===== src/rtl/fp16_mul_prim_stage_if.sv =====
// Operand/result bundle for the FP16 multiplier primitive datapath slice.
// The master drives the operands and controls; the slave (the stage) returns
// the registered results.
interface fp16_mul_prim_stage_if;
   logic       in_valid;
   logic [4:0] add_a;
   logic [4:0] add_b;
   logic [4:0] mux5_in0;
   logic [4:0] mux5_in1;
   logic       mux5_sel;
   logic [9:0] mux10_in0;
   logic [9:0] mux10_in1;
   logic       mux10_sel;
   logic       sticky_clr;
   logic       out_valid;
   logic [4:0] add_sum;
   logic       add_carry;
   logic [4:0] mux5_out;
   logic [9:0] mux10_out;
   logic       sticky_carry;

   modport master (
      output in_valid, add_a, add_b, mux5_in0, mux5_in1, mux5_sel,
             mux10_in0, mux10_in1, mux10_sel, sticky_clr,
      input  out_valid, add_sum, add_carry, mux5_out, mux10_out, sticky_carry
   );

   modport slave (
      input  in_valid, add_a, add_b, mux5_in0, mux5_in1, mux5_sel,
             mux10_in0, mux10_in1, mux10_sel, sticky_clr,
      output out_valid, add_sum, add_carry, mux5_out, mux10_out, sticky_carry
   );
endinterface


===== src/rtl/fp16_mul_prim_stage.sv =====
// FP16 multiplier primitive slice: 5-bit exponent adder, 5-bit exponent
// selector and 10-bit mantissa selector behind one valid-qualified register.
// Optional feature macro: FP16_MUL_PRIM_STICKY_CARRY_EN enables a sticky
// record of adder carry-outs; when undefined sticky_carry reads 0.
module fp16_mul_prim_stage (
   input  logic                  clk,
   input  logic                  rst_n,
   fp16_mul_prim_stage_if.slave  bus
);

   logic [5:0] add_full;
   logic       out_valid_q, out_valid_d;
   logic [4:0] add_sum_q,   add_sum_d;
   logic       add_carry_q, add_carry_d;
   logic [4:0] mux5_out_q,  mux5_out_d;
   logic [9:0] mux10_out_q, mux10_out_d;
   logic       sticky_q,    sticky_d;

   // Combinational datapath plus capture/hold selection of the next state.
   always_comb begin
      add_full    = {1'b0, bus.add_a} + {1'b0, bus.add_b};
      out_valid_d = bus.in_valid;
      add_sum_d   = add_sum_q;
      add_carry_d = add_carry_q;
      mux5_out_d  = mux5_out_q;
      mux10_out_d = mux10_out_q;
      if (bus.in_valid) begin
         add_sum_d   = add_full[4:0];
         add_carry_d = add_full[5];
         mux5_out_d  = bus.mux5_sel  ? bus.mux5_in1  : bus.mux5_in0;
         mux10_out_d = bus.mux10_sel ? bus.mux10_in1 : bus.mux10_in0;
      end
   end

`ifdef FP16_MUL_PRIM_STICKY_CARRY_EN
   // Sticky carry: a captured carry sets it, clear drops it, set has priority.
   always_comb begin
      sticky_d = sticky_q;
      if (bus.sticky_clr)
         sticky_d = 1'b0;
      if (bus.in_valid && add_full[5])
         sticky_d = 1'b1;
   end
`else
   logic unused_sticky_clr;
   assign unused_sticky_clr = bus.sticky_clr;

   // Feature disabled: the sticky flag never leaves zero.
   always_comb begin
      sticky_d = 1'b0;
   end
`endif

   // Result register with asynchronous clear of every output.
   always_ff @(posedge clk or negedge rst_n) begin
      if (!rst_n) begin
         out_valid_q <= 1'b0;
         add_sum_q   <= 5'd0;
         add_carry_q <= 1'b0;
         mux5_out_q  <= 5'd0;
         mux10_out_q <= 10'd0;
         sticky_q    <= 1'b0;
      end else begin
         out_valid_q <= out_valid_d;
         add_sum_q   <= add_sum_d;
         add_carry_q <= add_carry_d;
         mux5_out_q  <= mux5_out_d;
         mux10_out_q <= mux10_out_d;
         sticky_q    <= sticky_d;
      end
   end

   assign bus.out_valid    = out_valid_q;
   assign bus.add_sum      = add_sum_q;
   assign bus.add_carry    = add_carry_q;
   assign bus.mux5_out     = mux5_out_q;
   assign bus.mux10_out    = mux10_out_q;
   assign bus.sticky_carry = sticky_q;

endmodule


===== src/flat_wrapper.sv =====
// flat-port wrapper written by rule: the top's interface ports become plain ports
module fp16_mul_prim_stage_flat 
  (clk, rst_n, bus_in_valid, bus_add_a, bus_add_b, bus_mux5_in0, bus_mux5_in1, bus_mux5_sel, bus_mux10_in0, bus_mux10_in1, bus_mux10_sel, bus_sticky_clr, bus_out_valid, bus_add_sum, bus_add_carry, bus_mux5_out, bus_mux10_out, bus_sticky_carry);
  fp16_mul_prim_stage_if bus_i ();
  input  logic clk;
  input  logic rst_n;
  input wire logic [$bits(bus_i.in_valid)-1:0] bus_in_valid;
  input wire logic [$bits(bus_i.add_a)-1:0] bus_add_a;
  input wire logic [$bits(bus_i.add_b)-1:0] bus_add_b;
  input wire logic [$bits(bus_i.mux5_in0)-1:0] bus_mux5_in0;
  input wire logic [$bits(bus_i.mux5_in1)-1:0] bus_mux5_in1;
  input wire logic [$bits(bus_i.mux5_sel)-1:0] bus_mux5_sel;
  input wire logic [$bits(bus_i.mux10_in0)-1:0] bus_mux10_in0;
  input wire logic [$bits(bus_i.mux10_in1)-1:0] bus_mux10_in1;
  input wire logic [$bits(bus_i.mux10_sel)-1:0] bus_mux10_sel;
  input wire logic [$bits(bus_i.sticky_clr)-1:0] bus_sticky_clr;
  output wire logic [$bits(bus_i.out_valid)-1:0] bus_out_valid;
  output wire logic [$bits(bus_i.add_sum)-1:0] bus_add_sum;
  output wire logic [$bits(bus_i.add_carry)-1:0] bus_add_carry;
  output wire logic [$bits(bus_i.mux5_out)-1:0] bus_mux5_out;
  output wire logic [$bits(bus_i.mux10_out)-1:0] bus_mux10_out;
  output wire logic [$bits(bus_i.sticky_carry)-1:0] bus_sticky_carry;
  assign bus_i.in_valid = bus_in_valid;
  assign bus_i.add_a = bus_add_a;
  assign bus_i.add_b = bus_add_b;
  assign bus_i.mux5_in0 = bus_mux5_in0;
  assign bus_i.mux5_in1 = bus_mux5_in1;
  assign bus_i.mux5_sel = bus_mux5_sel;
  assign bus_i.mux10_in0 = bus_mux10_in0;
  assign bus_i.mux10_in1 = bus_mux10_in1;
  assign bus_i.mux10_sel = bus_mux10_sel;
  assign bus_i.sticky_clr = bus_sticky_clr;
  assign bus_out_valid = bus_i.out_valid;
  assign bus_add_sum = bus_i.add_sum;
  assign bus_add_carry = bus_i.add_carry;
  assign bus_mux5_out = bus_i.mux5_out;
  assign bus_mux10_out = bus_i.mux10_out;
  assign bus_sticky_carry = bus_i.sticky_carry;
  fp16_mul_prim_stage u_core (.clk(clk), .rst_n(rst_n), .bus(bus_i));
endmodule

===== config.mk =====
export PLATFORM = asap7
export DESIGN_NAME = fp16_mul_prim_stage_flat
export DESIGN_NICKNAME = d
export VERILOG_FILES = /design/src/rtl/fp16_mul_prim_stage_if.sv /design/src/rtl/fp16_mul_prim_stage.sv /design/src/flat_wrapper.sv
export SDC_FILE = /design/constraint.sdc
export NUM_CORES = 1
export LEC_CHECK = 0
export BUFFER_PORTS_ARGS = -buffer_cell BUFx2_ASAP7_75t_R
export CAP_MARGIN = 25
export CORE_MARGIN = 1
export CORE_UTILIZATION = 43
export CORNER = BC
export CTS_CLUSTER_DIAMETER = 8
export CTS_CLUSTER_SIZE = 24
export DETAILED_ROUTE_END_ITERATION = 7
export GPL_TIMING_DRIVEN = 0
export PLACE_DENSITY = 0.88
export REMOVE_ABC_BUFFERS = 1
export SKIP_LAST_GASP = 1
export SLEW_MARGIN = 20
export SYNTH_ARGS = -nofsm -noshare
export SYNTH_HDL_FRONTEND = slang
export SYNTH_SLANG_ARGS = --single-unit

===== constraint.sdc =====
# times in ps, capacitances in fF
create_clock -name clk -period 110 [get_ports clk]
set_input_delay 5.5 -clock clk [delete_from_list [all_inputs] [get_ports clk]]
set_output_delay 5.5 -clock clk [all_outputs]
set_load 2 [all_outputs]

-- After elaboration in Yosys (flattened, before gate mapping)
Cells that the tools add are included.
- input port bits: 46
- output and inout bits: 23
- register bits: 22
- $add $sub $neg: 1
- muxes and demuxes: 2
- operators by type and width (operator ; count):
    10-bit 2-to-1 mux ; 1
    5-bit by 5-bit adder with 6-bit output ; 1
    5-bit 2-to-1 mux ; 1

-- Longest topological paths before layout
Gate-level depths: netlist of run 1.
- word-level depth: 1
- gate-level depth with buffers: 6

-- Worst setup path before layout of run 1
Ideal clock, no wire load.
- path kind: input -> register
- start: input bus_add_b[0]
- end: register u_core.add_sum_q[2] (netlist: u_core.bus.add_sum[2])
- stages: 5
- data arrival time: 106.8 ps
- slack: -11.5 ps
- cells stage by stage: AND2x2 -> FAx1 -> XOR2x2 -> XNOR2x2 -> OA21x2
- longest elaborated chain between the ends: 1
- ends and longest elaborated chain (element ; RTL line ; RTL):
    start, declared ; flat_wrapper.sv:9 ; input wire logic [$bits(bus_i.add_b)-1:0] bus_add_b;
    5-bit by 5-bit adder with 6-bit output ; fp16_mul_prim_stage.sv:21 ; add_full = {1'b0, bus.add_a} + {1'b0, bus.add_b};
    end signal, assigned ; fp16_mul_prim_stage.sv:65 ; add_sum_q <= add_sum_d;
    end, declared ; fp16_mul_prim_stage.sv:13 ; logic [4:0] add_sum_q, add_sum_d;
No other way between the ends.
A chain may end at the register's enable or synchronous reset.

-- Worst setup path in the final report of run 1
- start: register u_core.mux10_out_q[0] (netlist: u_core.bus.mux10_out[0])
- end: output bus_mux10_out[0]
- RTL lines (element ; RTL line ; RTL):
    start, declared ; fp16_mul_prim_stage.sv:16 ; logic [9:0] mux10_out_q, mux10_out_d;
    start signal, assigned ; fp16_mul_prim_stage.sv:68 ; mux10_out_q <= mux10_out_d;
    end, declared ; flat_wrapper.sv:21 ; output wire logic [$bits(bus_i.mux10_out)-1:0] bus_mux10_out;
No word-level cell between the ends.

==> results of run 1 <==
-- where the power goes --
| group | switching [mW] | internal, mW | total (mW) | leakage [nW] |
|---|---|---|---|---|
| Clock | 0.0895 | 0.0781 | 0.168 | 0.283 |
| Combinational | 0.153 | 0.210 | 0.362 | 12.7 |
| Sequential | 0.0190 | 0.298 | 0.317 | 2.66 |
| Total | 0.261 | 0.586 | 0.847 | 15.7 |
-- worst register-to-register path: cells and delay by family, from the launching register on --
kind            cells  stage delay [ps]
simple gates        1               10
compound gates      1               17
buf+inv             1               16
flops               1               46
-- worst paths after layout --
kind / from / end / slack, ps / depth (start not counted)
max reg2reg: u_core.bus.add_sum[4] / u_core.bus.add_sum[4] / 10 / 3
min: bus_add_a[0] / u_core.bus.add_sum[0] / 1 / 4
max: u_core.bus.mux10_out[0] / bus_mux10_out[0] / -0.8 / 2
max in group asynchronous: rst_n / u_core.bus.add_sum[4] / 81 / 4
min reg2reg: u_core.bus.mux10_out[4] / u_core.bus.mux10_out[4] / 49 / 2
min in group asynchronous: rst_n / u_core.bus.mux10_out[6] / 9 / 4
-- cell type report --
cell class | instances | area share
Multi-Input combinational cell | 77 | 0.277
Clock buffer | 4 | 0.0127
Tie cell | 23 | 0.0324
Sequential cell | 22 | 0.269
Timing Repair Buffer | 123 | 0.308
Tap cell | 48 | 0.0451
Inverter | 39 | 0.0564
-- layout by cell type (no fill, tap or decap) --
| cell | n |
|---|---|
| OA21x2 | 5 |
| BUFx2 | 85 |
| XOR2x2 | 4 |
| AO221x2 | 1 |
| NOR2x1 | 1 |
| FAx1 | 1 |
| BUFx8 | 1 |
| DFFASRHQNx1 | 22 |
| AO21x1 | 2 |
| NAND2x1 | 18 |
| OAI21x1 | 1 |
| AND2x2 | 2 |
| OA211x2 | 15 |
| OR3x1 | 1 |
| AOI21x1 | 16 |
| INVx1 | 38 |
| NOR3x1 | 1 |
| TIELOx1 | 1 |
| OA22x2 | 1 |
| BUFx3 | 41 |
| OR2x2 | 1 |
| AND3x1 | 2 |
| AO22x1 | 1 |
| AND4x1 | 1 |
| MAJx2 | 1 |
| XNOR2x2 | 1 |
| TIEHIx1 | 22 |
| INVx4 | 1 |
| AO22x2 | 1 |
-- stage by stage --
step | hold WS (ps) | utilization | total power, mW
6_report | 1.40 | 0.721 | 0.847
5_1_grt | 0.554 | 0.721 | 0.875
4_1_cts | 1.39 | 0.714 | 0.839
3_5_place_dp | 17.0 | 0.601 | 0.590
3_3_place_gp | 16.7 | 0.601 | 0.587
2_1_floorplan | -11.4 | - | 0.479
-- repair_timing --
action	CTS	global route
resized for setup	19	4
hold buffers	36	0
hold endpoints to repair	39	0
setup buffers	18	3
endpoints found under the setup margin	39	22
-- registers in the layout (all words and copies together), names as in the netlist --
name / flops
u_core.bus.mux5_out: 5
u_core.bus.add_sum: 5
u_core.bus.add_carry: 1
u_core.bus.out_valid: 1
u_core.bus.mux10_out: 10
-- layer usage --
layer	track usage	part of all wire
M7	0	0
M3	0.154	0.51
M2	0.123	0.31
M4	0.0200	0.091
M5	0.0475	0.086
M6	0	0
-- cell families after synthesis --
group           after synthesis  share of synthesized area
buf+inv                      47                      0.119
simple gates                 27                      0.127
compound gates               43                      0.259
xor+xnor                      5                     0.0415
flops                        22                      0.432
other cells                   2                    0.00453
fa+ha+maj                     2                     0.0174
==> results.ini, run 1 <==
[worst_setup_path]
critPathMaxFanout=2
crit_buf_inv=2
cp.required_ps=105
critical_path_arrival_ps=105
slowest_stage=DFFASRHQNx1
crit_family=flip-flops
crit_chain=INVx1, BUFx2
start_kind=register
crit_path_end_kind=output pin
path_class=reg -> out
cpPeakStageDelay_ps=46

[timing]
tns_ps=-1.38
setup_viol=4
fin_skew_ps=0
hold_viol=0
timing.slew.headroom=0.770
rsz0062_at_grt=true
slew_violations=0
fin_crit_sh=1.01
worst_slew_pin_slew_ps=73.5
setup_ws_ps=-0.811
max_freq_mhz=9020
min_period_ps=111

[cells_and_area]
insertedDiodeCount=0
areaGrowthSynthToFinish_pct=60.7
drive_above_1_share=0.556
final_nets=336
seqCellArea_um2=8.34
multiInputGateArea_um2=8.59
fill_cells=218
finalInstanceArea_um2=31.0
layout.cells.non_filler=336

[die]
die_width_um=8.70
core_region_area_um2=43.0
die_y_um=8.70
rows=24
initial_core_util=0.449
dieArea_um2=75.7
io_pins=69

[power_and_ir_drop]
power.density_nw_per_um2=27300
cellLeakagePower_nw=15.7
peakVddDrop_uv=6150

[synthesis]
synthArstFlopShare=1.00
synth.most_common_cell=INVx1
postSynthAreaPerCell_um2=0.131
synth_cells=148
synthesis.area_um2=19.3
yosysTopAreaCell=DFFASRHQNx1
synth_cell_types=27
synth-seq-cells=22
yosys_warnings=1
synth.area.top_cells=DFFASRHQNx1, AOI21x1, OA211x2, INVx1, NAND2x1
synth_top_flop_cell=DFFASRHQNx1
ys_seq_area_frac=0.432
synth_commonest_cells=INVx1, DFFASRHQNx1, NAND2x1
synth_top_area_share=0.432

[run]
cap_violations=0

[detailed_routing]
first_pass_iters=3
ant_nets=0
drtIter0Drc=32
wl_m3_um=212
routed-via-count=1719
post-route-drc-count=0
dr_wl_m4_um=38
vias_per_cell=5.12
wl_per_cell_um=1.24
routedLengthm2_um=130
wirelength_um=418

[place]
place_ws_ps=-81.9
hpwl_um=297
port_buffers=66
placed_cell_area_um2=25.9
post-place-cells=275
globalplace.congestion=0.497

[clocking]
clock_sinks=22
clockBufferDepth=2
cts_max_level=1
cts_tree=built
clk_pin_slew_ps=27
tritoncts.num_buffers=3
cts_root_buffer=BUFx2
clk_latency_ps=34

[global_routing]
track_usage=0.0707
first_global_vias=1773
grt_max_degree=25
grt_first_pass_wirelength_um=694
grt_overflow=0

[hold_path]
hp-class=in -> reg

[run_status]
violations=setup timing
status=complete, but fails checks

(Power assumes the default switching activity.)
==> run 2, diff against run 1 <==
CELL_PAD_IN_SITES_DETAIL_PLACEMENT = 1   (was unset)
CELL_PAD_IN_SITES_GLOBAL_PLACEMENT = 1   (was unset)
CORE_UTILIZATION = 32   (was 43)
PLACE_DENSITY = 0.87   (was 0.88)
==> results.ini, run 2 (synthesized netlist as in run 1, its figures left out) <==
[die]
core_region_area_um2=58.4  ; +36%
die_width_um=9.77  ; +12%
io_pins=69  ; unchanged
dieArea_um2=95.4  ; +26%
rows=28  ; +17%
die_y_um=9.77  ; +12%
initial_core_util=0.331  ; -0.118

[cells_and_area]
areaGrowthSynthToFinish_pct=60.6  ; about the same
largest_reg_flops=10  ; unchanged
layout_commonest_cell=BUFx2
insertedDiodeCount=0  ; unchanged
layout_common_cells=BUFx2, BUFx3, INVx1
fin_util=0.531  ; -0.190
finalInstanceArea_um2=31.0  ; about the same
drive_above_1_share=0.552  ; -0.00311
layout.cells.non_filler=342  ; +1.8%
final_nets=335  ; -0.30%

[worst_setup_path]
start_kind=register
path_class=reg -> out
critical_path_arrival_ps=106  ; about the same
critPathMaxFanout=2  ; unchanged
cp.required_ps=105  ; about the same
crit_path_end_kind=output pin

[detailed_routing]
first_pass_iters=2  ; -1
ant_nets=0  ; unchanged
routed-via-count=1779  ; +3.5%
wl_per_cell_um=1.43  ; +15%
post-route-drc-count=0  ; unchanged
wirelength_um=488  ; +17%
vias_per_cell=5.20  ; +1.7%
drtIter0Drc=27  ; -16%

[timing]
tns_ps=-2.15  ; -0.763 ps
slew_violations=0  ; unchanged
hold_viol=0  ; unchanged
worst_slew_pin_slew_ps=72.7  ; -0.751 ps
fin_crit_sh=1.01  ; +0.00362
timing.slew.headroom=0.773  ; +0.00235
max_freq_mhz=8990  ; -0.36%
rsz0062_at_grt=true
setup_viol=3  ; -1
min_period_ps=111  ; +0.398 ps
setup_ws_ps=-1.21  ; -0.398 ps
fin_skew_ps=0  ; unchanged

[place]
placed_cell_area_um2=26.1  ; +0.90%
hpwl_um=331  ; +11%
port_buffers=66  ; unchanged
globalplace.congestion=0.515  ; +3.7%
place_ws_ps=-88.1  ; -6.21 ps
post-place-cells=283  ; +2.9%

[power_and_ir_drop]
cellLeakagePower_nw=15.5  ; -1.2%
power.density_nw_per_um2=25900  ; -5.0%
peakVddDrop_uv=4630  ; -25%

[clocking]
clk_pin_slew_ps=26  ; about the same
clk_latency_ps=34  ; about the same
cts_max_level=1  ; unchanged
cts_tree=built
clock_sinks=22  ; unchanged
clockBufferDepth=2  ; unchanged
cts_root_buffer=BUFx2
tritoncts.num_buffers=3  ; unchanged

[global_routing]
grt_overflow=0  ; unchanged
grt_first_pass_wirelength_um=823  ; +19%
first_global_vias=1915  ; +8.0%
track_usage=0.0657  ; -0.00503
grt_max_degree=25  ; unchanged

[run]
cap_violations=0  ; unchanged

[run_status]
status=complete, but fails checks
violations=setup timing

[hold_path]
hp-class=in -> reg

[run 2: cell types whose count changed in the layout (fill, tap and decap cells not counted), sizes merged]
cell,change
BUF,-2
[run 2: report_power, final]
group	leakage [nW]	total, mW	switching (mW)	internal (mW)
clock network	0.130	0.124	0.0864	0.0375
logic	12.7	0.363	0.154	0.208
registers	2.66	0.318	0.0193	0.298
total	15.5	0.804	0.260	0.544
[run 2: path summary, 6_finish.rpt]
check                                         from                       to  slack (ps)  depth (start not counted)
max                         u_core.bus.mux5_out[0]          bus_mux5_out[0]          -1                          2
min                                   bus_add_a[4]     u_core.bus.add_carry           2                          3
max reg2reg                  u_core.bus.add_sum[4]    u_core.bus.add_sum[4]          10                          3
min reg2reg                u_core.bus.mux10_out[4]  u_core.bus.mux10_out[4]          49                          2
max in group asynchronous                    rst_n   u_core.bus.mux5_out[3]          81                          4
min in group asynchronous                    rst_n  u_core.bus.mux10_out[0]          11                          4
[run 2: worst max-delay path: stages, from the launching register on]
cell and delay [ps]:
DFFASRHQNx1 47, INVx1 10, BUFx3 14
[run 2: metrics by stage]
| step | power, mW | hold WS [ps] |
|---|---|---|
| 2_1_floorplan | 0.479 | -11.4 |
| 3_3_place_gp | 0.588 | 17.0 |
| 3_5_place_dp | 0.593 | 17.6 |
| 4_1_cts | 0.806 | 1.26 |
| 5_1_grt | 0.838 | 1.74 |
| 6_report | 0.804 | 2.36 |
[run 2: layout make-up]
type	instances	area, µm²
fill	468	27.4
timing repair buffer	122	9.49
multi-input combinational	77	8.59
sequential	22	8.34
inverter	39	1.75
tap	56	1.63
tie	23	1.01
clock buffer	3	0.219
[run 2: repair_timing]
action                                  CTS  global route
hold buffers                             36             0
endpoints found under the setup margin   40            22
endpoints found under the hold margin    39             0
resized for setup                        22             2
setup buffers                            19             1
[run 2: routing by layer]
layer | track usage | wire length, µm
M5 | 0.0393 | 40
M2 | 0.124 | 171
M4 | 0.0134 | 27
M3 | 0.143 | 248
M6 | 0 | 0
M7 | 0 | 0
==> run 3, diff against run 2 <==
ABC_AREA = 1   (was unset)
PLACE_DENSITY = 0.88   (was 0.87)
==> results.ini, run 3 <==
[run_status]
status=completed

[worst_setup_path]
endpoint=bus_add_sum[3]
path_class=reg -> out
critical_path_arrival_ps=104  ; -2 ps
cp.required_ps=105  ; about the same
crit_chain=INVx2, BUFx3
cpPeakStageDelay_ps=45  ; -2 ps
reg2reg_depth=5  ; +2
cp.depth=2  ; unchanged
crit_path_end_kind=output pin
crit-reg2reg-capture=u_core.bus.add_carry
start_kind=register
worstSetupStartpoint=u_core.bus.add_sum[3]
slowest_stage=DFFASRHQNx1
critPathMaxFanout=2  ; unchanged
crit_family=flip-flops
r2r_start=u_core.bus.add_carry
rrSetupSlack_ps=6  ; -4 ps
crit_buf_inv=2  ; unchanged

[cells_and_area]
fin_util=0.504  ; -0.0277
layout.cells.non_filler=324  ; -5.3%
layout_commonest_cell=BUFx2
drive_above_1_share=0.489  ; -0.0636
areaGrowthSynthToFinish_pct=52.6
layout_common_cells=BUFx2, BUFx3, INVx1, AO21x1
insertedDiodeCount=0  ; unchanged
final_nets=317  ; -5.4%
fill_cells=464  ; -0.85%
largest_reg_flops=10  ; unchanged

[global_routing]
grt_max_degree=24  ; -4.0%
grt_overflow=0  ; unchanged
first_global_vias=1720  ; -10%
use_m2=0.126  ; +0.00173
top_usage_layer=M3
grtUsagem3=0.135  ; -0.00744
grt_first_pass_wirelength_um=792  ; -3.8%
gr-usage-m4=0.0156  ; +0.00220
track_usage=0.0647  ; -0.000977

[timing]
hold_viol=0  ; unchanged
timing.slew.headroom=0.749  ; -0.0234
setup_ws_ps=0.429  ; +1.64 ps
fin_skew_ps=0  ; unchanged
worst_slew_pin_slew_ps=80.2  ; +7.49 ps
min_period_ps=110  ; -1.64 ps
setup_viol=0  ; -3
max_freq_mhz=9130  ; +1.5%
tns_ps=0  ; +2.15 ps
fin_crit_sh=0.996  ; -0.0149
slew_violations=0  ; unchanged
rsz0062_at_grt=true

[power_and_ir_drop]
clock_power_share=0.160  ; +0.006
cellLeakagePower_nw=13.8  ; -11%
power.density_nw_per_um2=26300  ; +1.5%
pwr-share-comb=0.448  ; -0.003
power.total_mw=0.774  ; -3.8%
p_switching_mw=0.256  ; -1.6%
peakVddDrop_uv=4500  ; -2.8%
switching_share=0.331  ; +0.00721
internal_power_mw=0.518  ; -4.8%
seqPwrFrac=0.392  ; -0.003

[synthesis]
synth.area.top_cells=DFFASRHQNx1, AO21x1, OA21x2, INVx1, OAI21x1
synth_top_area_share=0.433  ; +0.000980
synth.most_common_cell=INVx1
postSynthAreaPerCell_um2=0.130  ; -0.23%
synth_cells=148  ; unchanged
yosysTopAreaCell=DFFASRHQNx1
synth-seq-cells=22  ; unchanged
synthArstFlopShare=1.00  ; unchanged
synthesis.area_um2=19.3  ; -0.23%
synth_top_flop_cell=DFFASRHQNx1
yosys_warnings=1  ; unchanged
synth_commonest_cells=INVx1, AO21x1, DFFASRHQNx1
ys_seq_area_frac=0.433  ; +0.000980
synth_cell_types=25  ; -7.4%

[run]
cap_violations=0  ; unchanged

[place]
port_buffers=66  ; unchanged
place_ws_ps=-44.5  ; +43.6 ps
post-place-cells=283  ; unchanged
globalplace.congestion=0.503  ; -2.4%
hpwl_um=352  ; +6.3%

[clocking]
clockBufferDepth=2  ; unchanged
clk_pin_slew_ps=26  ; about the same
cts_root_buffer=BUFx2
cts_tree=built
clock_sinks=22  ; unchanged
tritoncts.num_buffers=3  ; unchanged
cts_max_level=1  ; unchanged
clk_latency_ps=34  ; about the same

[die]
die_width_um=9.76  ; about the same
die_y_um=9.76  ; about the same
io_pins=69  ; unchanged
core_region_area_um2=58.4  ; unchanged
dieArea_um2=95.3  ; -0.16%
rows=28  ; unchanged
initial_core_util=0.330  ; -0.000754

[detailed_routing]
ant_nets=0  ; unchanged
routed-via-count=1710  ; -3.9%
vias_per_cell=5.28  ; +1.5%
first_pass_iters=3  ; +1
wirelength_um=493  ; +1.0%
drtIter0Drc=43  ; +59%
post-route-drc-count=0  ; unchanged
wl_per_cell_um=1.52  ; +6.6%

[hold_path]
hp-class=in -> reg

-- run 3: changes by cell type after synthesis, sizes merged, moves of 2 or more --
cell	change
AND3	-2
AO21	+30
AOI21	-11
INV	-5
NAND2	-11
NOR2	+2
OA21	+12
OA211	-15
OAI21	+5
-- run 3: kinds of logic (layout without fill, tap and decap cells) --
| kind of cell | after synthesis | in the layout | share of synthesized area |
|---|---|---|---|
| and+or+nand+nor | 12 | 12 | 0.0613 |
| other | 2 | 23 | 0.00454 |
| xor gates and xnor gates | 5 | 5 | 0.0439 |
| DFF | 22 | 22 | 0.433 |
| AOI/OAI and AO/OA | 63 | 63 | 0.323 |
| buffers and inverters | 42 | 141 | 0.117 |
| adders and majority gates | 2 | 2 | 0.0174 |
-- run 3: repair_timing --
item / 4_1_cts / 5_1_grt
setup endpoints to repair: 21 / 37
hold endpoints to repair: 40 / 0
resized for setup: 6 / 19
setup buffers: 4 / 8
hold buffers: 26 / 0
-- run 3: layout make-up --
cell class	instances	area, µm²	area share
tap	56	1.63	0.0555
multi-input combinational	82	8.59	0.292
sequential	22	8.34	0.284
clock buffer	3	0.219	0.00744
timing repair buffer	104	8.08	0.275
inverter	34	1.55	0.0526
tie	23	1.01	0.0342
-- run 3: routing by layer --
layer | up-vias | routed length (µm)
M4 | 39 | 32
M7 | - | 0
M1 | 680 | -
M2 | 902 | 178
M6 | 0 | 0
M3 | 89 | 241
M5 | 0 | 41
-- run 3: worst min-delay path: stages --
cell and delay (ps):
BUFx2 10, BUFx2 12, AO21x1 13, OA21x2 11
-- run 3: stage by stage --
| stage | cell area (µm²) | hold WS (ps) |
|---|---|---|
| after global placement | 25.9 | 17.4 |
| after detailed placement | 25.9 | 17.4 |
| final | 29.4 | 3.11 |
| after CTS | 28.4 | 1.55 |
| after global routing | 29.4 | 1.46 |
| after floorplan | 19.4 | -11.4 |
-- run 3: worst min-delay path by stage --
stage	startpoint	slack, ps	end	cells past startpoint
detailed placement	rst_n	17	u_core.bus.mux5_out[4]	1
global placement	rst_n	17	u_core.bus.mux5_out[2]	1
global route	bus_mux5_in0[0]	1	u_core.bus.mux5_out[0]	4
finish	bus_mux10_in1[4]	3	u_core.bus.mux10_out[4]	4
CTS	bus_in_valid	2	u_core.bus.add_sum[3]	2
floorplan	rst_n	-11	u_core.bus.add_carry	0
-- run 3: power by group through the flow --
| stage | clock network (mW) | logic [mW] | registers [mW] |
|---|---|---|---|
| after global placement | 0 | 0.277 | 0.310 |
| final | 0.124 | 0.346 | 0.304 |
| after detailed placement | 0 | 0.280 | 0.311 |
| after global routing | 0.137 | 0.363 | 0.306 |
| after CTS | 0.128 | 0.317 | 0.303 |
| after floorplan | 0 | 0.169 | 0.310 |
